Note: the PDK is modified. The flow below ran on IHP SG13G2 with a modified .lib file, in which the cells' delays, pin capacitances and power were randomly rescaled. The results are therefore not those of the original IHP SG13G2. The other PDK files (.lef, .gds, wire RC) are unchanged.

--- config.mk ---
export PLATFORM = ihp-sg13g2
export DESIGN_NAME = cursor_ctrl
export DESIGN_NICKNAME = d
export VERILOG_FILES = /design/src/rtl/cursor_ctrl.sv
export SDC_FILE = /design/constraint.sdc
export NUM_CORES = 1
export LEC_CHECK = 0
export BUFFER_PORTS_ARGS = -buffer_cell sg13g2_buf_2
export CELL_PAD_IN_SITES_DETAIL_PLACEMENT = 0
export CELL_PAD_IN_SITES_GLOBAL_PLACEMENT = 2
export CORE_MARGIN = 20
export CORE_UTILIZATION = 37
export DETAILED_ROUTE_END_ITERATION = 8
export LIB_FILES = /design/modified/sg13g2_stdcell_typ_1p20V_25C.lib
export PLACE_DENSITY_LB_ADDON = 0.25
export SLEW_MARGIN = 5
export SYNTH_ARGS = -nofsm -noshare
export SYNTH_HDL_FRONTEND = slang
export SYNTH_SLANG_ARGS = --single-unit
--- constraint.sdc ---
create_clock -name clk_in -period 3.12 [get_ports clk_in]
set_input_delay 0.312 -clock clk_in [delete_from_list [all_inputs] [get_ports clk_in]]
set_output_delay 0.312 -clock clk_in [all_outputs]
set_load 0.01 [all_outputs]
--- src/rtl/cursor_ctrl.sv ---
// cursor_ctrl: frame-coherent smoothed cursor position, brush width and shape for the overlay renderer
module cursor_ctrl #(
  parameter int H_MAX        = 319,
  parameter int V_MAX        = 239,
  parameter int SMOOTH_SHIFT = 2
) (
  input  logic       clk_in,
  input  logic       rst_n_in,
  input  logic       pos_valid_in,
  output logic       pos_ready_out,
  input  logic [9:0] pos_x_in,
  input  logic [8:0] pos_y_in,
  input  logic       frame_start_in,
  input  logic       width_up_in,
  input  logic       width_down_in,
  input  logic       type_toggle_in,
  output logic [9:0] x_out,
  output logic [8:0] y_out,
  output logic [2:0] stroke_width_out,
  output logic       cursor_type_out,
  output logic       update_out
);
  typedef enum logic [1:0] {IDLE, PENDING, FILTER, COMMIT} state_t;
  state_t state;
  logic pend, st, st_n, xfer, changed;
  logic [9:0] tx, cx, nx;
  logic [8:0] ty, cy, ny;
  logic [2:0] sw, sw_n;
  // one smoothing step; the result always lies between current and target
  function automatic logic signed [10:0] step_to(input logic signed [10:0] cur, input logic signed [10:0] tgt);
    logic signed [10:0] d, s;
    d = tgt - cur;
    s = d >>> SMOOTH_SHIFT;
    return cur + ((d != 11'sd0 && s == 11'sd0) ? 11'sd1 : s);
  endfunction
  always_comb begin
    xfer = pos_valid_in && pos_ready_out;
    cx = (pos_x_in > 10'(H_MAX)) ? 10'(H_MAX) : pos_x_in;
    cy = (pos_y_in > 9'(V_MAX)) ? 9'(V_MAX) : pos_y_in;
    nx = pend ? 10'(step_to({1'b0, x_out}, {1'b0, tx})) : x_out;
    ny = pend ? 9'(step_to({2'b0, y_out}, {2'b0, ty})) : y_out;
    sw_n = (width_up_in && !width_down_in && sw != 3'd7) ? sw + 3'd1 :
           (width_down_in && !width_up_in && sw != 3'd0) ? sw - 3'd1 : sw;
    st_n = st ^ type_toggle_in;
    changed = {nx, ny, sw_n, st_n} != {x_out, y_out, stroke_width_out, cursor_type_out};
  end
  always_ff @(posedge clk_in or negedge rst_n_in) begin
    if (!rst_n_in) begin
      state <= IDLE;
      pend <= 1'b0;
      tx <= '0;
      ty <= '0;
      sw <= 3'd1;
      st <= 1'b0;
      x_out <= 10'd160;
      y_out <= 9'd120;
      stroke_width_out <= 3'd1;
      cursor_type_out <= 1'b0;
      update_out <= 1'b0;
      pos_ready_out <= 1'b0;
    end else begin
      sw <= sw_n;
      st <= st_n;
      update_out <= 1'b0;
      case (state)
        IDLE: begin
          pos_ready_out <= !(frame_start_in || xfer);
          if (frame_start_in) state <= FILTER;
          else if (xfer) begin
            tx <= cx;
            ty <= cy;
            pend <= 1'b1;
            state <= PENDING;
          end
        end
        PENDING: if (frame_start_in) state <= FILTER;
        FILTER: begin
          x_out <= nx;
          y_out <= ny;
          stroke_width_out <= sw_n;
          cursor_type_out <= st_n;
          update_out <= changed;
          state <= COMMIT;
        end
        COMMIT: begin
          pend <= 1'b0;
          pos_ready_out <= 1'b1;
          state <= IDLE;
        end
      endcase
    end
  end
endmodule

--- ihp-sg13g2_excerpts/config.mk ---
# Excerpt of ihp-sg13g2/config.mk
# The design's config.mk overrides what is set with ?=.
export DONT_USE_CELLS += \
sg13g2_lgcp_1 \
sg13g2_sighold \
sg13g2_slgcp_1 \
sg13g2_dfrbp_2
export IO_PLACER_V ?= Metal2
export IO_PLACER_H ?= Metal3
export CORE_MARGIN ?= 17.5
export PLACE_DENSITY ?= 0.65
export MIN_ROUTING_LAYER    ?= Metal2
export MAX_ROUTING_LAYER    ?= Metal5
--- ihp-sg13g2_excerpts/tech.lef ---
# Excerpt of ihp-sg13g2/lef/sg13g2_tech.lef
LAYER Metal2
  TYPE ROUTING ;
  DIRECTION VERTICAL ;
  PITCH 0.48 ;
  WIDTH 0.20 ;
END Metal2
LAYER Metal3
  TYPE ROUTING ;
  DIRECTION HORIZONTAL ;
  PITCH 0.42 ;
  WIDTH 0.20 ;
END Metal3
LAYER Metal4
  TYPE ROUTING ;
  DIRECTION VERTICAL ;
  PITCH 0.48 ;
  WIDTH 0.20 ;
END Metal4
LAYER Metal5
  TYPE ROUTING ;
  DIRECTION HORIZONTAL ;
  PITCH 0.42 ;
  WIDTH 0.20 ;
END Metal5
# Excerpt of ihp-sg13g2/lef/sg13g2_stdcell.lef
SITE CoreSite
  CLASS CORE ;
  SIZE 0.48 BY 3.78 ;
END CoreSite
--- ihp-sg13g2_excerpts/setRC.tcl ---
# Excerpt of ihp-sg13g2/setRC.tcl
# Resistance in kohm and capacitance in pF, per um of wire. Final timing uses extracted values instead.
set_layer_rc -layer Metal2 -resistance 2.53519E-03 -capacitance 1.69121E-04
set_layer_rc -layer Metal3 -resistance 1.54329E-03 -capacitance 1.82832E-04
set_layer_rc -layer Metal4 -resistance 6.31424E-04 -capacitance 1.66454E-04
set_layer_rc -layer Metal5 -resistance 6.84051E-04 -capacitance 8.57431E-05
set_wire_rc -signal -resistance 2.07259E-03 -capacitance 1.73072E-04
set_wire_rc -clock -resistance 2.48603E-03 -capacitance 1.44812E-04
--- ihp-sg13g2_excerpts/modified/cells.lib ---
/* Modified .lib (not the original IHP SG13G2 values) */
/* An excerpt, not the whole library; the values are the modified ones that the flow read. It holds,
   for a selection of cell families, the type with the most total area after synthesis (run 1). It
   also covers part of the worst setup path after synthesis (run 1). Delay tables are given for some
   arcs of that path, cut to the rows and columns near its slews and loads. Of an arc's conditions,
   only those that set its delay on the path are kept. Further tables are examples, with their first
   few index points only. Other cells, attributes and tables are omitted. */
/* /design/modified/sg13g2_stdcell_typ_1p20V_25C.lib (modified) */
library (sg13g2_stdcell_typ_1p20V_25C) {
  delay_model : table_lookup;
  capacitive_load_unit (1,pf);
  leakage_power_unit : "1pW";
  time_unit : "1ns";
  voltage_unit : "1V";
  input_threshold_pct_fall : 50;
  input_threshold_pct_rise : 50;
  nom_voltage : 1.2;
  output_threshold_pct_fall : 50;
  output_threshold_pct_rise : 50;
  slew_lower_threshold_pct_fall : 20;
  slew_lower_threshold_pct_rise : 20;
  slew_upper_threshold_pct_fall : 80;
  slew_upper_threshold_pct_rise : 80;
  power_lut_template (POWER_7x7ds1) {
    variable_1 : input_transition_time;
    variable_2 : total_output_net_capacitance;
  }
  lu_table_template (TIMING_DELAY_7x7ds1) {
    variable_1 : input_net_transition;
    variable_2 : total_output_net_capacitance;
  }
  power_lut_template (passive_POWER_7x1ds1) {
    variable_1 : input_transition_time;
  }
  cell (sg13g2_a21oi_1) {
    area : 9.072;
    cell_leakage_power : 154.544;
    pin (Y) {
      direction : "output";
      function : "!((A1*A2)+B1)";
    }
    pin (A1) {
      direction : "input";
      capacitance : 0.00247141;
      rise_capacitance : 0.00244845;
      fall_capacitance : 0.00249437;
    }
    pin (A2) {
      direction : "input";
      capacitance : 0.00250058;
      rise_capacitance : 0.00253857;
      fall_capacitance : 0.00246259;
    }
    pin (B1) {
      direction : "input";
      capacitance : 0.0023602;
      rise_capacitance : 0.00241802;
      fall_capacitance : 0.00230239;
    }
  }
  cell (sg13g2_a22oi_1) {
    area : 10.8486;
    pin (Y) {
      direction : "output";
      function : "!((A1*A2)+(B1*B2))";
      timing () {
        related_pin : "A1";
        timing_sense : negative_unate;
        timing_type : combinational;
        when : "(A2 * B1)";
        cell_rise (TIMING_DELAY_7x7ds1) {
          index_1 ("0.0186, 0.0966, 0.174");
          index_2 ("0.001, 0.0234");
          values ( \
            "0.0675941, 0.231937", \
            "0.102535, 0.27357", \
            "0.123313, 0.308224" \
          );
        }
      }
    }
    pin (A1) {
      direction : "input";
      capacitance : 0.00254496;
      rise_capacitance : 0.00252607;
      fall_capacitance : 0.00256385;
    }
    pin (A2) {
      direction : "input";
      capacitance : 0.00253847;
      rise_capacitance : 0.00258059;
      fall_capacitance : 0.00249635;
    }
    pin (B1) {
      direction : "input";
      capacitance : 0.00249105;
      rise_capacitance : 0.00260354;
      fall_capacitance : 0.00237857;
    }
    pin (B2) {
      direction : "input";
      capacitance : 0.00247262;
      rise_capacitance : 0.00252461;
      fall_capacitance : 0.00242064;
    }
  }
  cell (sg13g2_and2_1) {
    area : 9.072;
    cell_leakage_power : 116.969;
    pin (X) {
      direction : "output";
      function : "(A*B)";
    }
    pin (A) {
      direction : "input";
      capacitance : 0.00226288;
      rise_capacitance : 0.00226449;
      fall_capacitance : 0.00226126;
    }
    pin (B) {
      direction : "input";
      capacitance : 0.00225715;
      rise_capacitance : 0.00230465;
      fall_capacitance : 0.00220964;
    }
  }
  cell (sg13g2_and3_2) {
    area : 12.7008;
    pin (X) {
      direction : "output";
      function : "(A*B*C)";
      timing () {
        related_pin : "B";
        timing_sense : positive_unate;
        timing_type : combinational;
        cell_fall (TIMING_DELAY_7x7ds1) {
          index_1 ("0.0186, 0.0966");
          index_2 ("0.001, 0.0468");
          values ( \
            "0.0595057, 0.109801", \
            "0.0899422, 0.140839" \
          );
        }
      }
    }
    pin (A) {
      direction : "input";
      capacitance : 0.00227347;
      rise_capacitance : 0.00227015;
      fall_capacitance : 0.00227679;
    }
    pin (B) {
      direction : "input";
      capacitance : 0.00224632;
      rise_capacitance : 0.00228804;
      fall_capacitance : 0.00220461;
    }
    pin (C) {
      direction : "input";
      capacitance : 0.00224978;
      rise_capacitance : 0.0023015;
      fall_capacitance : 0.00219805;
    }
  }
  cell (sg13g2_buf_1) {
    area : 7.2576;
    cell_leakage_power : 98.1821;
    pin (X) {
      direction : "output";
      function : "A";
    }
    pin (A) {
      direction : "input";
      capacitance : 0.00176544;
      rise_capacitance : 0.00178833;
      fall_capacitance : 0.00174256;
    }
  }
  cell (sg13g2_buf_4) {
    area : 14.5152;
    pin (X) {
      direction : "output";
      function : "A";
      timing () {
        related_pin : "A";
        timing_sense : positive_unate;
        timing_type : combinational;
        cell_fall (TIMING_DELAY_7x7ds1) {
          index_1 ("0.0186, 0.0966");
          index_2 ("0.001, 0.0936");
          values ( \
            "0.0674402, 0.136778", \
            "0.107833, 0.178259" \
          );
        }
      }
    }
    pin (A) {
      direction : "input";
      capacitance : 0.00288768;
      rise_capacitance : 0.00301018;
      fall_capacitance : 0.00276519;
    }
  }
  cell (sg13g2_dfrbpq_1) {
    area : 48.9888;
    cell_leakage_power : 576.883;
    pin (Q) {
      direction : "output";
      function : "IQ";
      timing () {
        related_pin : "CLK";
        timing_sense : non_unate;
        timing_type : rising_edge;
        cell_rise (TIMING_DELAY_7x7ds1) {
          index_1 ("0.0186, 0.0966, 0.174");
          index_2 ("0.001, 0.0234, 0.039");
          values ( \
            "0.162564, 0.230418, 0.275467", \
            "0.201638, 0.27009, 0.315259", \
            "0.228334, 0.29666, 0.341818" \
          );
        }
      }
    }
    pin (CLK) {
      direction : "input";
      capacitance : 0.00207726;
      rise_capacitance : 0.00222701;
      fall_capacitance : 0.00190255;
      internal_power () {
        rise_power (passive_POWER_7x1ds1) {
          index_1 ("0.0186, 0.0966");
          values ( \
            "0.0115991, 0.0111935" \
          );
        }
      }
    }
    pin (D) {
      direction : "input";
      capacitance : 0.00106471;
      rise_capacitance : 0.00105715;
      fall_capacitance : 0.00107229;
    }
    pin (RESET_B) {
      direction : "input";
      capacitance : 0.00381499;
      rise_capacitance : 0.00382244;
      fall_capacitance : 0.00380879;
    }
    ff (IQ,IQN) {
      clear : "RESET_B'";
      clocked_on : "CLK";
      next_state : "D";
    }
  }
  cell (sg13g2_inv_1) {
    area : 5.4432;
    cell_leakage_power : 40.9521;
    pin (Y) {
      direction : "output";
      function : "!(A)";
      timing () {
        related_pin : "A";
        timing_sense : negative_unate;
        timing_type : combinational;
        cell_rise (TIMING_DELAY_7x7ds1) {
          index_1 ("0.0186, 0.0966, 0.174");
          index_2 ("0.001, 0.0234");
          values ( \
            "0.0154235, 0.0636727", \
            "0.0298751, 0.0955342", \
            "0.0370945, 0.120773" \
          );
        }
      }
    }
    pin (A) {
      direction : "input";
      capacitance : 0.00215059;
      rise_capacitance : 0.0021894;
      fall_capacitance : 0.00211178;
    }
  }
  cell (sg13g2_mux2_1) {
    area : 18.144;
    cell_leakage_power : 177.364;
    pin (X) {
      direction : "output";
      function : "(!S*A0)+(S*A1)";
      timing () {
        related_pin : "S";
        timing_sense : negative_unate;
        timing_type : combinational;
        when : "(A0 * !A1)";
        cell_fall (TIMING_DELAY_7x7ds1) {
          index_1 ("0.0186, 0.0966");
          index_2 ("0.001, 0.0234, 0.039");
          values ( \
            "0.185733, 0.274277, 0.322687", \
            "0.230469, 0.318916, 0.36749" \
          );
        }
      }
    }
    pin (A0) {
      direction : "input";
      capacitance : 0.00183516;
      rise_capacitance : 0.00186319;
      fall_capacitance : 0.00180713;
    }
    pin (A1) {
      direction : "input";
      capacitance : 0.00190384;
      rise_capacitance : 0.00193175;
      fall_capacitance : 0.00187593;
    }
    pin (S) {
      direction : "input";
      capacitance : 0.0033332;
      rise_capacitance : 0.00336375;
      fall_capacitance : 0.00330266;
    }
  }
  cell (sg13g2_nand2_1) {
    area : 7.2576;
    cell_leakage_power : 82.8705;
    pin (Y) {
      direction : "output";
      function : "!(A*B)";
    }
    pin (A) {
      direction : "input";
      capacitance : 0.00285707;
      rise_capacitance : 0.00289836;
      fall_capacitance : 0.00281578;
    }
    pin (B) {
      direction : "input";
      capacitance : 0.00294834;
      rise_capacitance : 0.00306507;
      fall_capacitance : 0.0028316;
    }
  }
  cell (sg13g2_nand3b_1) {
    area : 12.7008;
    pin (Y) {
      direction : "output";
      function : "!(!A_N*B*C)";
      timing () {
        related_pin : "A_N";
        timing_sense : positive_unate;
        timing_type : combinational;
        cell_fall (TIMING_DELAY_7x7ds1) {
          index_1 ("0.0186, 0.0966");
          index_2 ("0.001, 0.0234");
          values ( \
            "0.0723407, 0.203354", \
            "0.102324, 0.233355" \
          );
        }
      }
    }
    pin (A_N) {
      direction : "input";
      capacitance : 0.00220033;
      rise_capacitance : 0.00222999;
      fall_capacitance : 0.00217066;
    }
    pin (B) {
      direction : "input";
      capacitance : 0.00294336;
      rise_capacitance : 0.003048;
      fall_capacitance : 0.00283871;
    }
    pin (C) {
      direction : "input";
      capacitance : 0.00295994;
      rise_capacitance : 0.00308004;
      fall_capacitance : 0.00283984;
    }
  }
  cell (sg13g2_nor2_1) {
    area : 7.2576;
    cell_leakage_power : 62.1926;
    pin (Y) {
      direction : "output";
      function : "!(A+B)";
      internal_power () {
        related_pin : "B";
        rise_power (POWER_7x7ds1) {
          index_1 ("0.0186, 0.0966, 0.174");
          index_2 ("0.001, 0.0234");
          values ( \
            "0.00268379, 0.00318576", \
            "0.00258356, 0.00288144", \
            "0.0027687, 0.00285486" \
          );
        }
      }
    }
    pin (A) {
      direction : "input";
      capacitance : 0.00240214;
      rise_capacitance : 0.00237962;
      fall_capacitance : 0.00242465;
    }
    pin (B) {
      direction : "input";
      capacitance : 0.00230606;
      rise_capacitance : 0.00236429;
      fall_capacitance : 0.00224782;
    }
  }
  cell (sg13g2_nor2b_2) {
    area : 12.7008;
    pin (Y) {
      direction : "output";
      function : "!(A+!B_N)";
      timing () {
        related_pin : "B_N";
        timing_sense : positive_unate;
        timing_type : combinational;
        cell_rise (TIMING_DELAY_7x7ds1) {
          index_1 ("0.0186, 0.0966");
          index_2 ("0.001, 0.0468");
          values ( \
            "0.0597035, 0.162626", \
            "0.0886038, 0.191617" \
          );
        }
      }
    }
    pin (A) {
      direction : "input";
      capacitance : 0.0044806;
      rise_capacitance : 0.0046041;
      fall_capacitance : 0.00435711;
    }
    pin (B_N) {
      direction : "input";
      capacitance : 0.00211757;
      rise_capacitance : 0.00215277;
      fall_capacitance : 0.00208238;
    }
  }
  cell (sg13g2_o21ai_1) {
    area : 9.072;
    cell_leakage_power : 134.238;
    pin (Y) {
      direction : "output";
      function : "!((A1+A2)*B1)";
      timing () {
        related_pin : "A1";
        timing_sense : negative_unate;
        timing_type : combinational;
        cell_rise (TIMING_DELAY_7x7ds1) {
          index_1 ("0.0186, 0.0966, 0.174");
          index_2 ("0.001, 0.0234");
          values ( \
            "0.0681783, 0.2281", \
            "0.0972553, 0.261153", \
            "0.116162, 0.28944" \
          );
        }
      }
    }
    pin (A1) {
      direction : "input";
      capacitance : 0.00306811;
      rise_capacitance : 0.0031524;
      fall_capacitance : 0.00298382;
    }
    pin (A2) {
      direction : "input";
      capacitance : 0.00303995;
      rise_capacitance : 0.00321006;
      fall_capacitance : 0.00286983;
    }
    pin (B1) {
      direction : "input";
      capacitance : 0.00292076;
      rise_capacitance : 0.00300265;
      fall_capacitance : 0.00283887;
    }
  }
  cell (sg13g2_or4_1) {
    area : 14.5152;
    cell_leakage_power : 120.386;
    pin (X) {
      direction : "output";
      function : "(A+B+C+D)";
      timing () {
        related_pin : "C";
        timing_sense : positive_unate;
        timing_type : combinational;
        cell_fall (TIMING_DELAY_7x7ds1) {
          index_1 ("0.0186, 0.0966, 0.174");
          index_2 ("0.001, 0.0234");
          values ( \
            "0.156264, 0.237704", \
            "0.180353, 0.262394", \
            "0.200437, 0.283281" \
          );
        }
      }
    }
    pin (A) {
      direction : "input";
      capacitance : 0.00173386;
      rise_capacitance : 0.00174268;
      fall_capacitance : 0.00172504;
    }
    pin (B) {
      direction : "input";
      capacitance : 0.00167309;
      rise_capacitance : 0.00169661;
      fall_capacitance : 0.00164958;
    }
    pin (C) {
      direction : "input";
      capacitance : 0.00165114;
      rise_capacitance : 0.0016853;
      fall_capacitance : 0.00161699;
    }
    pin (D) {
      direction : "input";
      capacitance : 0.00159613;
      rise_capacitance : 0.001666;
      fall_capacitance : 0.00152627;
    }
  }
  cell (sg13g2_xnor2_1) {
    area : 14.5152;
    cell_leakage_power : 245.406;
    pin (Y) {
      direction : "output";
      function : "!(A^B)";
      internal_power () {
        related_pin : "B";
        rise_power (POWER_7x7ds1) {
          index_1 ("0.0186, 0.0966");
          index_2 ("0.001, 0.0234, 0.039");
          values ( \
            "0.0112956, 0.0112487, 0.0109924", \
            "0.0108168, 0.0110407, 0.0109863" \
          );
        }
      }
    }
    pin (A) {
      direction : "input";
      capacitance : 0.00517205;
      rise_capacitance : 0.00520258;
      fall_capacitance : 0.00514151;
    }
    pin (B) {
      direction : "input";
      capacitance : 0.00468125;
      rise_capacitance : 0.00470084;
      fall_capacitance : 0.00466165;
    }
  }
  cell (sg13g2_xor2_1) {
    area : 14.5152;
    pin (X) {
      direction : "output";
      function : "(A^B)";
      timing () {
        related_pin : "B";
        timing_sense : positive_unate;
        timing_type : combinational;
        when : "!A";
        cell_rise (TIMING_DELAY_7x7ds1) {
          index_1 ("0.0186, 0.0966");
          index_2 ("0.001, 0.0234, 0.039");
          values ( \
            "0.0838419, 0.227749, 0.327283", \
            "0.118917, 0.265256, 0.365634" \
          );
        }
      }
    }
    pin (A) {
      direction : "input";
      capacitance : 0.00528565;
      rise_capacitance : 0.00534856;
      fall_capacitance : 0.00522273;
    }
    pin (B) {
      direction : "input";
      capacitance : 0.00472476;
      rise_capacitance : 0.00479943;
      fall_capacitance : 0.00465009;
    }
  }
}
# results with the modified .lib
After elaboration in Yosys (flattened, before gate mapping)

Cells that the tools add are included.

Bits in registers: 51
Output and inout bits: 25
Bits of input ports: 26

Reductions and logical operators: 21
$add $sub $neg: 6
Equal/unequal tests: 9
Muxes and demuxes: 17
Bitwise gates (word level): 2
Order comparisons: 2

Operators with widths:

| cell                | number |
|---|---|
| $mux 10             | 3 |
| $mux 9              | 3 |
| $ne 23x23->1        | 1 |
| $logic_not 11->1    | 2 |
| $reduce_bool 11->1  | 2 |
| $sub 10x10->11      | 1 |
| $add 10x10->10      | 1 |
| $gt 10x9->1 const B | 1 |
| $sub 9x9->10        | 1 |
| $add 9x9->9         | 1 |
| $gt 9x8->1 const B  | 1 |
| $pmux 2 s4          | 1 |
| $logic_and 1x1->1   | 7 |
| $mux 2              | 3 |
| $mux 3              | 2 |
| $ne 2x2->1 const B  | 3 |
| $ne 3x3->1 const B  | 2 |
| $reduce_and 3->1    | 2 |
| $eq 2x2->1 const B  | 2 |
| $pmux 1 s2          | 2 |
| $add 3x1->3 const B | 1 |
| $logic_not 1->1     | 3 |
| $mux 1              | 3 |
| $reduce_bool 3->1   | 1 |
| other kinds (8)     | 8 |

Logic depth before layout (Yosys ltp)

Gate-level depths: netlist (run 1).

Depth in word-level cells: 8
Mapped depth: 18

Worst setup path after synthesis (run 1)

Ideal clock, no wire load.

Path type: register -> register
Start point: reg x_out[0]
End point: reg x_out[8]
Slack: 0.745 ns
Cell stages (with the launch flop): 18
Period minus slack after synthesis: 2.375 ns
Data arrival time: 2.245 ns
Setup time: 0.130 ns
Cells stage by stage: dfrbpq_1 -> nor2b_2 -> a221oi_1 -> buf_2 -> or4_1 -> buf_4 -> a22oi_1 -> a22oi_1 -> or3_1 -> buf_4 -> and3_2 -> nand3b_1 -> a22oi_1 -> or4_1 -> and3_2 -> mux2_1 -> a21oi_2 -> xor2_1

Word-level cells in the longest chain between the ends: 6
Elaborated cells between the ends (all ways): 7

Ends and longest elaborated chain:

| item                                                   | line | source |
|---|---|---|
| from (decl)                                            | 17   | `output logic [9:0] x_out,` |
| from (signal assigned)                                 | 78   | `x_out <= nx;` |
| $sub 10x10->11                                         | 32   | `d = tgt - cur;` |
| $reduce_bool 11->1 or $logic_not 11->1 (tied branches) | 34   | `return cur + ((d != 11'sd0 && s == 11'sd0) ? 11'sd1 : s);` |
| $logic_and 1x1->1                                      | 34   |  |
| $mux 10                                                | 34   |  |
| $add 10x10->10 *                                       | 34   |  |
| $mux 10 *                                              | 40   | `nx = pend ? 10'(step_to({1'b0, x_out}, {1'b0, tx})) : x_out;` |

Mark *: on every way between the ends. The rest lies on a longest branch, timed or not.
A chain may end at the register's enable or synchronous reset.

Final worst setup path (run 1)

Start point: reg y_out[1]
End point: reg update_out

Word-level cells in the longest chain between the ends: 8
Elaborated cells between the ends (all ways): 9

Ends and longest elaborated chain:

| item                                                   | line | source |
|---|---|---|
| from (decl)                                            | 18   | `output logic [8:0] y_out,` |
| from (signal assigned)                                 | 79   | `y_out <= ny;` |
| $sub 9x9->10                                           | 32   |  |
| $reduce_bool 11->1 or $logic_not 11->1 (tied branches) | 34   |  |
| $logic_and 1x1->1                                      | 34   |  |
| $mux 9                                                 | 34   |  |
| $add 9x9->9                                            | 34   |  |
| $mux 9                                                 | 41   | `ny = pend ? 9'(step_to({2'b0, y_out}, {2'b0, ty})) : y_out;` |
| $ne 23x23->1 *                                         | 45   | `changed = {nx, ny, sw_n, st_n} != {x_out, y_out, stroke_width_out, cursor_type_out};` |
| $mux 1 *                                               | 65   | `case (state)` |
| to (signal assigned)                                   | 82   | `update_out <= changed;` |
| to (decl)                                              | 21   | `output logic update_out` |

Marked as above.

The excerpt's cells in the synthesized netlist (run 1)

Cells by type:

| cell             | number | area of all instances (µm²) |
|---|---|---|
| dfrbpq_1         | 49     | 2400.5 |
| nor2_1           | 73     | 529.8 |
| xnor2_1          | 36     | 522.5 |
| o21ai_1          | 51     | 462.7 |
| a21oi_1          | 44     | 399.2 |
| nand2_1          | 50     | 362.9 |
| xor2_1           | 21     | 304.8 |
| a22oi_1          | 22     | 238.7 |
| inv_1            | 43     | 234.1 |
| buf_1            | 32     | 232.2 |
| mux2_1           | 6      | 108.9 |
| nand3b_1         | 8      | 101.6 |
| or4_1            | 7      | 101.6 |
| and2_1           | 10     | 90.7 |
| buf_4            | 5      | 72.6 |
| and3_2           | 2      | 25.4 |
| nor2b_2          | 1      | 12.7 |
| other types (18) | 133    | 1398.9 |
| total            | 593    | 7599.7 |

Worst setup path after synthesis (run 1), arc by arc

Ideal clock, no wire load.

Path type: register -> register
Launch clock arrival: 0.0000 ns

Arc by arc:

| cell     | pins   | edge in and out | input transition (ns) | fanout | load capacitance (pF) | arc delay (ns) | arrival at the output (ns) |
|---|---|---|---|---|---|---|---|
| dfrbpq_1 | CLK->Q | rise->rise      | 0.0000                | 5      | 0.0198                | 0.2102         | 0.2102 |
| nor2b_2  | B_N->Y | rise->rise      | 0.0930                | 4      | 0.0105                | 0.1086         | 0.3187 |
| a221oi_1 | B2->Y  | rise->fall      | 0.0475                | 1      | 0.0020                | 0.0818         | 0.4005 |
| buf_2    | A->X   | fall->fall      | 0.0859                | 5      | 0.0105                | 0.1137         | 0.5142 |
| or4_1    | C->X   | fall->fall      | 0.0340                | 1      | 0.0028                | 0.1675         | 0.6817 |
| buf_4    | A->X   | fall->fall      | 0.0389                | 4      | 0.0101                | 0.0848         | 0.7665 |
| a22oi_1  | A1->Y  | fall->rise      | 0.0256                | 3      | 0.0083                | 0.1246         | 0.8911 |
| a22oi_1  | A1->Y  | rise->fall      | 0.1355                | 2      | 0.0062                | 0.1411         | 1.0322 |
| or3_1    | B->X   | fall->fall      | 0.1009                | 1      | 0.0028                | 0.1536         | 1.1858 |
| buf_4    | A->X   | fall->fall      | 0.0320                | 7      | 0.0169                | 0.0864         | 1.2721 |
| and3_2   | B->X   | fall->fall      | 0.0307                | 4      | 0.0093                | 0.0733         | 1.3455 |
| nand3b_1 | A_N->Y | fall->fall      | 0.0252                | 3      | 0.0083                | 0.1176         | 1.4631 |
| a22oi_1  | A1->Y  | fall->rise      | 0.0983                | 3      | 0.0058                | 0.1394         | 1.6025 |
| or4_1    | B->X   | rise->rise      | 0.1174                | 2      | 0.0054                | 0.1214         | 1.7240 |
| and3_2   | C->X   | rise->rise      | 0.0347                | 3      | 0.0089                | 0.1114         | 1.8353 |
| mux2_1   | S->X   | rise->fall      | 0.0344                | 1      | 0.0049                | 0.2103         | 2.0456 |
| a21oi_2  | A2->Y  | fall->rise      | 0.0546                | 1      | 0.0048                | 0.0939         | 2.1395 |
| xor2_1   | B->X   | rise->rise      | 0.0649                | 1      | 0.0011                | 0.1050         | 2.2445 |

Data arrival time: 2.2445 ns
Required time: 2.9897 ns
Slack: 0.7452 ns

# results with the modified .lib
==> flow_summary.json, run 1 <==
{
  "status": "finished clean",
  "max_freq_mhz": 372,
  "drive_gt1_share_pct": 10.7,
  "cts_resized": 0,
  "synth_area_sq_mm": 0.00760,
  "drt-total-wl_um": 16500,
  "cts.sinks": 49,
  "initial_core_util_pct": 38.0,
  "worstMarginPinSlew_ps": 424,
  "path_max_fanout": 5,
  "dr.pass1.iters": 4,
  "regToRegSetupSlack_ps": 430,
  "rsz0062_at_grt": "false",
  "grt_pass1_vias": 4227,
  "cp_data_arrival_time_ps": 2740,
  "port_buffers": 50,
  "setup_tns_ps": 0,
  "period_needed_ps": 2690,
  "grt_busiest_layer": "Metal2",
  "endpoint_kind": "flip-flop",
  "min_from": "pos_y_in[2]",
  "cp_slowest_cell": "a221oi_1",
  "htree_num_levels": 3,
  "clk_pin_slew_ps": 40,
  "min_path_cells": 3,
  "skew_ps": 3.87,
  "crit_required_ps": 3170,
  "reg2regPathDepth": 14,
  "r2r-end": "update_out",
  "hold_path_end": "ty[2]",
  "synth_nets": 619,
  "via_per_inst": 6.39,
  "r2r_start": "y_out[1]",
  "drv_fanout": 0,
  "die_w_um": 183,
  "syn_area_per_cell_sq_um": 12.8,
  "holdBufCountCts": 0,
  "num_io_pins": 51,
  "wl_per_cell_um": 26.0,
  "crit_chain": "nand2b_1, a21o_1, a21oi_1, xnor2_1, a221oi_1, nor3_1, a221oi_1, o21ai_1, a22oi_1, xnor2_1, and4_1, nand4_1, nor4_1, o21ai_1",
  "max_stage_delay_ps": 390,
  "synth_flop_cell": "dfrbpq_1",
  "synth_warnings": 1,
  "crit_buf_inv": 0,
  "ys_seq_elements": 49,
  "grt_pass1_wl_um": 26700,
  "post-route-drc-count": 0,
  "synthCells": 593,
  "maxCapViolCount": 0,
  "critical_path_class": "reg2reg",
  "cts_tree": "built",
  "metal4_usage_pct": 0.108,
  "grt_antenna_before_repair": 0,
  "cts-root-buf": "buf_8",
  "synth.distinct_cells": 35,
  "tap_cells": 0,
  "metal2_usage_pct": 17.1,
  "core.rowCount": 37,
  "grt_max_degree": 9,
  "clockBufferDepth": 2,
  "path_delay_family": "compound AO/OA/AOI/OAI gates",
  "fill_cells": 1334,
  "die_area_sq_mm": 0.0336,
  "grt_usage_pct": 6.82,
  "grt_use_metal3_pct": 10.8,
  "die_y_um": 183,
  "start_kind": "flip-flop",
  "grt_overflow": 0,
  "ant_nets": 0,
  "startpoint": "y_out[1]",
  "nets": 656,
  "syn_to_final_growth_pct": 6.09,
  "slew_violations": 0,
  "period_share_pct": 86.2,
  "cts_inserted_buffers": 9,
  "hold_violations": 0,
  "diodes": 0,
  "via_count": 4059,
  "hp-class": "in2reg",
  "cts_setup_buffers": 0,
  "core_area_sq_mm": 0.0200,
  "clk_latency_ps": 180,
  "initialDrtViolationCount": 223,
  "seq_area_frac_synth_pct": 31.6,
  "setup_violations": 0,
  "maxSlewHeadroom_pct": 83.1,
  "routabilityCongestion": 0.505,
  "dp_hpwl_um": 13500
}
-- state kept, by name (all words and copies together), names as in the netlist --
register,cells
pend,1
x_out,10
state,2
y_out,9
sw,3
cursor_type_out,1
update_out,1
tx,9
stroke_width_out,3
ty,8
pos_ready_out,1
st,1
-- how the worst max path moves through the flow --
| stage | depth (start not counted) | slack [ps] | to |
|---|---|---|---|
| floorplan | 17 | 750 | x_out[8] |
| finish | 14 | 430 | update_out |
| CTS | 14 | 400 | update_out |
| global route | 14 | 90 | update_out |
| global placement | 14 | 420 | update_out |
| detailed placement | 14 | 410 | update_out |
-- synthesized netlist by cell type, drive strengths merged, types with 10 or more instances --
cell type | number | share of area, %
nor2 | 73 | 7.0
nand3 | 17 | 2.0
a22oi | 22 | 3.1
nor2b | 12 | 1.5
buf | 46 | 5.3
a21o | 13 | 2.2
xor2 | 21 | 4.0
a21oi | 46 | 5.6
nand2b | 18 | 2.1
inv | 44 | 3.2
xnor2 | 36 | 6.9
o21ai | 51 | 6.1
nor3 | 23 | 2.8
dfrbpq | 49 | 32
and2 | 10 | 1.2
nand2 | 52 | 5.1
-- layout make-up --
type / count / area (sq um) / area share (%)
Multi-Input combinational cell: 454 / 4560 / 56.5
Sequential cell: 49 / 2400 / 29.8
Timing Repair Buffer: 72 / 613 / 7.61
Inverter: 44 / 241 / 2.99
Clock buffer: 9 / 212 / 2.63
Clock inverter: 7 / 38.1 / 0.473
-- metal layers --
layer   vias up  routed length, um
Metal4        0                486
Metal3       65               7160
Metal5        -                  0
Metal1     2129                  -
Metal2     1865               8850
-- worst register-to-register path, stage by stage (launching register included) --
cell and delay (ps):
dfrbpq_1 240, nand2b_1 100, a21o_1 170, a21oi_1 140, xnor2_1 180, a221oi_1 270
nor3_1 80, a221oi_1 400, o21ai_1 190, a22oi_1 230, xnor2_1 170, and4_1 120
nand4_1 100, nor4_1 100, o21ai_1 70
-- per-stage QoR --
stage / util [%] / setup slack, ps / cell area [sq um] / std cells / hold slack [ps]
5_1_grt: 40.3 / 87.6 / 8060 / 635 / 272
6_report: 40.3 / 430 / 8060 / 635 / 294
3_3_place_gp: 39.1 / 421 / 7810 / 619 / 302
2_1_floorplan: - / 745 / 7600 / 593 / 282
4_1_cts: 40.3 / 402 / 8060 / 635 / 276
3_5_place_dp: 39.1 / 409 / 7810 / 619 / 307
-- cell usage in the layout, fill, tap and decap left out, drive strengths merged --
cell,count
nand4,7
a221oi,8
and3,4
or3,6
xor2,21
nand2,52
nor2,73
a21oi,46
inv,51
xnor2,36
nor3,23
or4,7
dfrbpq,49
a22oi,22
and2,10
a21o,13
nand2b,18
or2,4
buf,81
o21ai,51
nor4,8
nand3b,8
nor2b,12
mux2,6
nand3,17
and4,2
-- kinds of logic after synthesis --
| logic type | synth area share, % |
|---|---|
| DFF | 31.6 |
| and+or+nand+nor | 29.1 |
| xor gates and xnor gates | 10.9 |
| muxes | 1.43 |
| AOI/OAI and AO/OA | 18.6 |
| buffers and inverters | 8.45 |
Power of run 1 is not shown: default switching activity piles up to over one toggle a cycle in this logic, so the estimate is an artifact.
==> run 2, diff against run 1 <==
--- a/config.mk
+++ b/config.mk
@@ -5,11 +5,12 @@
 export SDC_FILE = /design/constraint.sdc
 export NUM_CORES = 1
 export LEC_CHECK = 0
+export ABC_AREA = 1
 export BUFFER_PORTS_ARGS = -buffer_cell sg13g2_buf_2
 export CELL_PAD_IN_SITES_DETAIL_PLACEMENT = 0
 export CELL_PAD_IN_SITES_GLOBAL_PLACEMENT = 2
 export CORE_MARGIN = 20
-export CORE_UTILIZATION = 37
+export CORE_UTILIZATION = 36
 export DETAILED_ROUTE_END_ITERATION = 8
 export LIB_FILES = /design/modified/sg13g2_stdcell_typ_1p20V_25C.lib
 export PLACE_DENSITY_LB_ADDON = 0.25
# results with the modified .lib
==> run 2 against run 1 <==
- clock-buffer cell count did not move
- design area fell by 8.7%
- die area fell by 7.3%
- critical path type unchanged
- global-route usage fell by 0.80 points
==> flow_summary.json, run 2 <==
{
  "maxSlewHeadroom_pct": 76.8,
  "yosysTopAreaCell": "dfrbpq_1",
  "wl_per_cell_um": 21.8,
  "rsz0062_at_grt": "false",
  "syn_to_final_growth_pct": 9.68,
  "cts_inserted_buffers": 9,
  "yosysMostFrequentCell": "nor2_1",
  "path_max_fanout": 5,
  "drv_fanout": 0,
  "worstMarginPinSlew_ps": 582,
  "synth_top_area_share_pct": 35.8,
  "grt_max_degree": 9,
  "max_freq_mhz": 529,
  "grt_pass1_vias": 3616,
  "cts.sinks": 49,
  "cts_setup_buffers": 0,
  "drive_gt1_share_pct": 23.3,
  "design_area_sq_mm": 0.00736,
  "routabilityCongestion": 0.492,
  "cts-root-buf": "buf_4",
  "status": "finished clean",
  "endpoint_kind": "flip-flop",
  "nets": 634,
  "die_area_sq_mm": 0.0312,
  "hp-class": "in2reg",
  "htree_num_levels": 3,
  "initial_core_util_pct": 37.2,
  "dpl_cell_area_sq_mm": 0.00719,
  "setup_tns_ps": 0,
  "die_w_um": 177,
  "syn_area_per_cell_sq_um": 12.4,
  "skew_ps": 10.7,
  "initialDrtViolationCount": 71,
  "synth.distinct_cells": 28,
  "top_register": "x_out",
  "synth_nets": 567,
  "synth_warnings": 1,
  "cts_resized": 0,
  "diodes": 0,
  "num_io_pins": 51,
  "cp_data_arrival_time_ps": 2020,
  "ant_nets": 0,
  "largest_reg_flops": 10,
  "holdBufCountCts": 0,
  "mostFrequentLayoutCells": "nor2_1 (149), inv_1 (94), buf_2 (50), dfrbpq_1 (49), nor2_2 (39)",
  "grt_antenna_before_repair": 0,
  "core.rowCount": 35,
  "seq_area_frac_synth_pct": 35.8,
  "largestRegisters": "x_out (10), tx (9), y_out (9)",
  "synthTopCellsByCount": "nor2_1 (149), inv_1 (87), dfrbpq_1 (49)",
  "die_y_um": 177,
  "critical_path_class": "reg2reg",
  "drt-total-wl_um": 13300,
  "dr.pass1.iters": 4,
  "core_area_sq_mm": 0.0180,
  "synth_flop_cell": "dfrbpq_1",
  "layout_commonest_cell": "nor2_1",
  "grt_overflow": 0,
  "clockBufferDepth": 2,
  "post-route-drc-count": 0,
  "setup_violations": 0,
  "synth_area_sq_mm": 0.00671,
  "via_per_inst": 5.44,
  "dp_hpwl_um": 10900,
  "clk_pin_slew_ps": 60,
  "ys_seq_elements": 49,
  "port_buffers": 50,
  "grt_usage_pct": 6.02,
  "slew_violations": 0,
  "via_count": 3333,
  "cts_tree": "built",
  "synth.area.top_cells": "dfrbpq_1 (36%), nor2_1 (16%), inv_1 (7.1%)",
  "clk_latency_ps": 250,
  "synthCells": 541,
  "start_kind": "flip-flop",
  "maxCapViolCount": 0,
  "period_needed_ps": 1890,
  "hold_violations": 0,
  "tap_cells": 0,
  "grt_pass1_wl_um": 21600,
  "period_share_pct": 60.6,
  "crit_required_ps": 3250
}
run 2: changes by cell type after synthesis, moves of 20 or more:
cell,change
buf_1,-25
inv_1,+44
nand2_1,-23
nor2_1,+76
nor2_2,+39
nor3_2,+21
o21ai_1,-40
xor2_1,-20
run 2: path summary, 6_finish.rpt:
kind	start	to	slack, ps	cells past startpoint
min	pos_x_in[3]	tx[3]	240	3
max	x_out[2]	update_out	1230	26
min in group asynchronous	rst_n_in	tx[3]	260	1
max in group asynchronous	rst_n_in	x_out[9]	2080	4
max reg2reg	x_out[2]	update_out	1230	26
min reg2reg	y_out[8]	y_out[8]	290	2
run 2: worst max-delay path, cell delays in order, from the launching register on:
cell and delay, ps:
dfrbpq_1 250, inv_2 60, nor2_1 30, nor2_1 60, nor2b_2 90, nor2_2 30, xnor2_1 160, nor3_1 90
nand2_1 80, nor2_2 50, nand2_2 50, nor2_2 40, nand2_1 50, nor2_2 60, nor2_2 40, nor3_2 90
nor2_2 40, nor2_2 40, nor2b_2 30, nor2_2 40, xnor2_1 110, nor2_1 70, nand2_1 60, nor4_2 60
nor2b_1 40, nor3_2 40, inv_1 20
run 2: per-layer routing:
metal	global-route usage [%]	wire length (um)
Metal4	0	103
Metal2	14.5	7140
Metal5	0	0
Metal3	10.1	6100
run 2: final cells by class:
| class | instances | area [sq um] |
|---|---|---|
| clock buffers | 9 | 131 |
| inverters | 94 | 532 |
| multi-input cells | 390 | 3710 |
| clock inverters | 7 | 38.1 |
| fillers | 1198 | 10700 |
| flip-flops and latches | 49 | 2400 |
| repair buffers | 64 | 555 |
run 2: cells by family (layout without fill, tap and decap cells):
| kind of cell | count (synthesis) | count (layout) | share of synthesized area [%] |
|---|---|---|---|
| muxes | 1 | 1 | 0.270 |
| DFF | 49 | 49 | 35.8 |
| xor gates and xnor gates | 27 | 27 | 5.84 |
| AOI/OAI and AO/OA | 43 | 43 | 5.97 |
| and+or+nand+nor | 319 | 319 | 43.1 |
| buffers and inverters | 102 | 174 | 9.03 |
run 2: through the flow:
stage / hold WS [ps] / setup WS [ps] / instances / util (%)
6_report: 241 / 1230 / 613 / 40.8
5_1_grt: 211 / 1010 / 613 / 40.8
4_1_cts: 227 / 1190 / 613 / 40.8
3_5_place_dp: 277 / 1210 / 597 / 39.9
3_3_place_gp: 277 / 1220 / 597 / 39.9
2_1_floorplan: 276 / 1470 / 541 / -
Power of run 2 is left out for the same reason.
==> run 3, diff against run 2 <==
--- a/config.mk
+++ b/config.mk
@@ -10,7 +10,7 @@
 export CELL_PAD_IN_SITES_DETAIL_PLACEMENT = 0
 export CELL_PAD_IN_SITES_GLOBAL_PLACEMENT = 2
 export CORE_MARGIN = 20
-export CORE_UTILIZATION = 36
+export CORE_UTILIZATION = 33
 export DETAILED_ROUTE_END_ITERATION = 8
 export LIB_FILES = /design/modified/sg13g2_stdcell_typ_1p20V_25C.lib
 export PLACE_DENSITY_LB_ADDON = 0.25
==> constraint.sdc (replaced) <==
create_clock -name clk_in -period 1.6 [get_ports clk_in]
set_input_delay 0.16 -clock clk_in [delete_from_list [all_inputs] [get_ports clk_in]]
set_output_delay 0.16 -clock clk_in [all_outputs]
set_load 0.01 [all_outputs]
# results with the modified .lib
==> run 3 against run 2 <==
- the run now ends with setup timing unresolved
- global-route usage down 0.11 points
- final cell count up 17%
- die area up 7.0%
- non-clock buffer count up 105
- register-to-register slack worse by 1400 ps
- critical path depth down 5
==> flow_summary.json, run 3 (synthesis gave the netlist of run 2 again) <==
{
  "skew_ps": 3.92,
  "reg2regPathDepth": 21,
  "crit_path_end": "y_out[7]",
  "cp_data_arrival_time_ps": 1840,
  "nets": 739,
  "maxSlewHeadroom_pct": 89.5,
  "clockBufferDepth": 2,
  "largestRegisters": "x_out (10), tx (9), y_out (9)",
  "worst_slack_ps": -199,
  "initial_core_util_pct": 33.8,
  "cts_inserted_buffers": 9,
  "slew_violations": 0,
  "dr.pass1.iters": 4,
  "drive_gt1_share_pct": 26.9,
  "max_stage_delay_ps": 190,
  "critical_path_class": "reg2reg",
  "holdWs_ps": 163,
  "path_max_fanout": 5,
  "hold_violations": 0,
  "cts_tree": "built",
  "drt-total-wl_um": 14300,
  "port_buffers": 50,
  "hp-class": "in2reg",
  "final_util_pct": 42.2,
  "largest_reg_flops": 10,
  "regToRegSetupSlack_ps": -200,
  "path_delay_family": "simple AND/OR/NAND/NOR gates",
  "grt_pass1_wl_um": 23100,
  "max_freq_mhz": 556,
  "r2r_start": "y_out[2]",
  "die_y_um": 183,
  "endpoint_kind": "flip-flop",
  "die_area_sq_mm": 0.0333,
  "tap_cells": 0,
  "crit_buf_inv": 1,
  "cp_slowest_cell": "dfrbpq_1",
  "core_area_sq_mm": 0.0199,
  "core.rowCount": 37,
  "mostFrequentLayoutCells": "nor2_1 (132), buf_1 (114), inv_1 (92), nor2_2 (56), buf_2 (55)",
  "cts.sinks": 49,
  "die_w_um": 183,
  "grt_antenna_before_repair": 0,
  "htree_num_levels": 3,
  "violations": "setup timing",
  "grt_overflow": 0,
  "maxCapViolCount": 0,
  "worstMarginPinSlew_ps": 262,
  "min_path_cells": 3,
  "period_needed_ps": 1800,
  "routabilityCongestion": 0.501,
  "drv_fanout": 0,
  "via_per_inst": 5.10,
  "startpoint": "y_out[2]",
  "dr_wl_metal4_um": 63,
  "holdBufCountCts": 0,
  "path_common_cell": "nor2b_2",
  "initialDrtViolationCount": 104,
  "layout_commonest_cell": "nor2_1",
  "dr_wl_metal3_um": 6260,
  "top_register": "x_out",
  "start_kind": "flip-flop",
  "grt_usage_pct": 5.91,
  "grt_pass1_vias": 3833,
  "rsz0062_at_grt": "true",
  "crit_chain": "xnor2_1, nor2b_2, nor2b_2, xnor2_1, inv_1, nand3_1, nor2_1, nor2b_2, nand2_2, nor2_2, nor2b_2, nor3_2, nor2_2, nor2b_2, nor2b_2, nor3_2, nor3_2, nor3_2, nor3_1, nor3_2, xnor2_1",
  "post-route-drc-count": 0,
  "r2r-end": "y_out[7]",
  "wl_metal2_um": 7970,
  "syn_to_final_growth_pct": 25.1,
  "num_io_pins": 51,
  "period_share_pct": 112,
  "grt_max_degree": 9,
  "wl_per_cell_um": 19.9,
  "clk_pin_slew_ps": 30,
  "via_count": 3661,
  "clk_latency_ps": 180,
  "ant_nets": 0,
  "setup_violations": 13,
  "dp_hpwl_um": 11600,
  "cts-root-buf": "buf_8",
  "cp.depth": 21,
  "status": "complete, but fails checks",
  "diodes": 0,
  "crit_required_ps": 1640
}
## run 3: changes by cell type in the layout (fill, tap and decap cells not counted), sizes merged
| cell | delta |
|---|---|
| buf | +105 |
## run 3: what timing repair did
action	in CTS	in global routing
gates resized for setup	27	19
setup buffers	19	5
setup endpoints to repair	15	19
hold endpoints to repair	0	0
pin swaps	16	15
## run 3: worst min-delay path by stage
stage,slack (ps),end,start
finish,160,tx[1],pos_x_in[1]
global placement,280,y_out[8],y_out[8]
global route,150,tx[2],pos_x_in[2]
detailed placement,280,y_out[8],y_out[8]
floorplan,260,cursor_type_out,rst_n_in
CTS,150,tx[1],pos_x_in[1]
## run 3: worst reg2reg max path, stage by stage, from the launching register on
cell      delay, ps
dfrbpq_1        190
xnor2_1         120
nor2b_2         110
nor2b_2          30
xnor2_1         120
inv_1            50
nand3_1          90
nor2_1           60
nor2b_2          90
nand2_2          50
nor2_2           50
nor2b_2          30
nor3_2          110
nor2_2           50
nor2b_2          40
nor2b_2          30
nor3_2           60
nor3_2           40
nor3_2           70
nor3_1           40
nor3_2           90
xnor2_1         130
## run 3: stage by stage
step	cell area [sq um]	std cells	worst slack [ps]	setup TNS, ps
after floorplan	6710	541	-24.6	-31.5
after global placement	7790	679	-201	-1240
after detailed placement	7790	679	-265	-1750
after CTS	8300	714	-218	-1340
after global routing	8390	718	-376	-3910
final	8390	718	-199	-1320
## run 3: layout make-up
type,instances,area (sq um)
clock buffers,9,212
clock inverters,7,38.1
fillers,1325,11500
inverters,94,535
multi-input cells,390,3870
flip-flops and latches,49,2410
repair buffers,169,1330
## run 3: metal layers
metal	vias to the layer above	part of all wire [%]	GRT usage, %
Metal1	2059	-	-
Metal2	1585	56	14.8
Metal5	-	0	0
Metal4	0	0.44	0
Metal3	17	44	9.47
Power of run 3 is left out for the same reason.
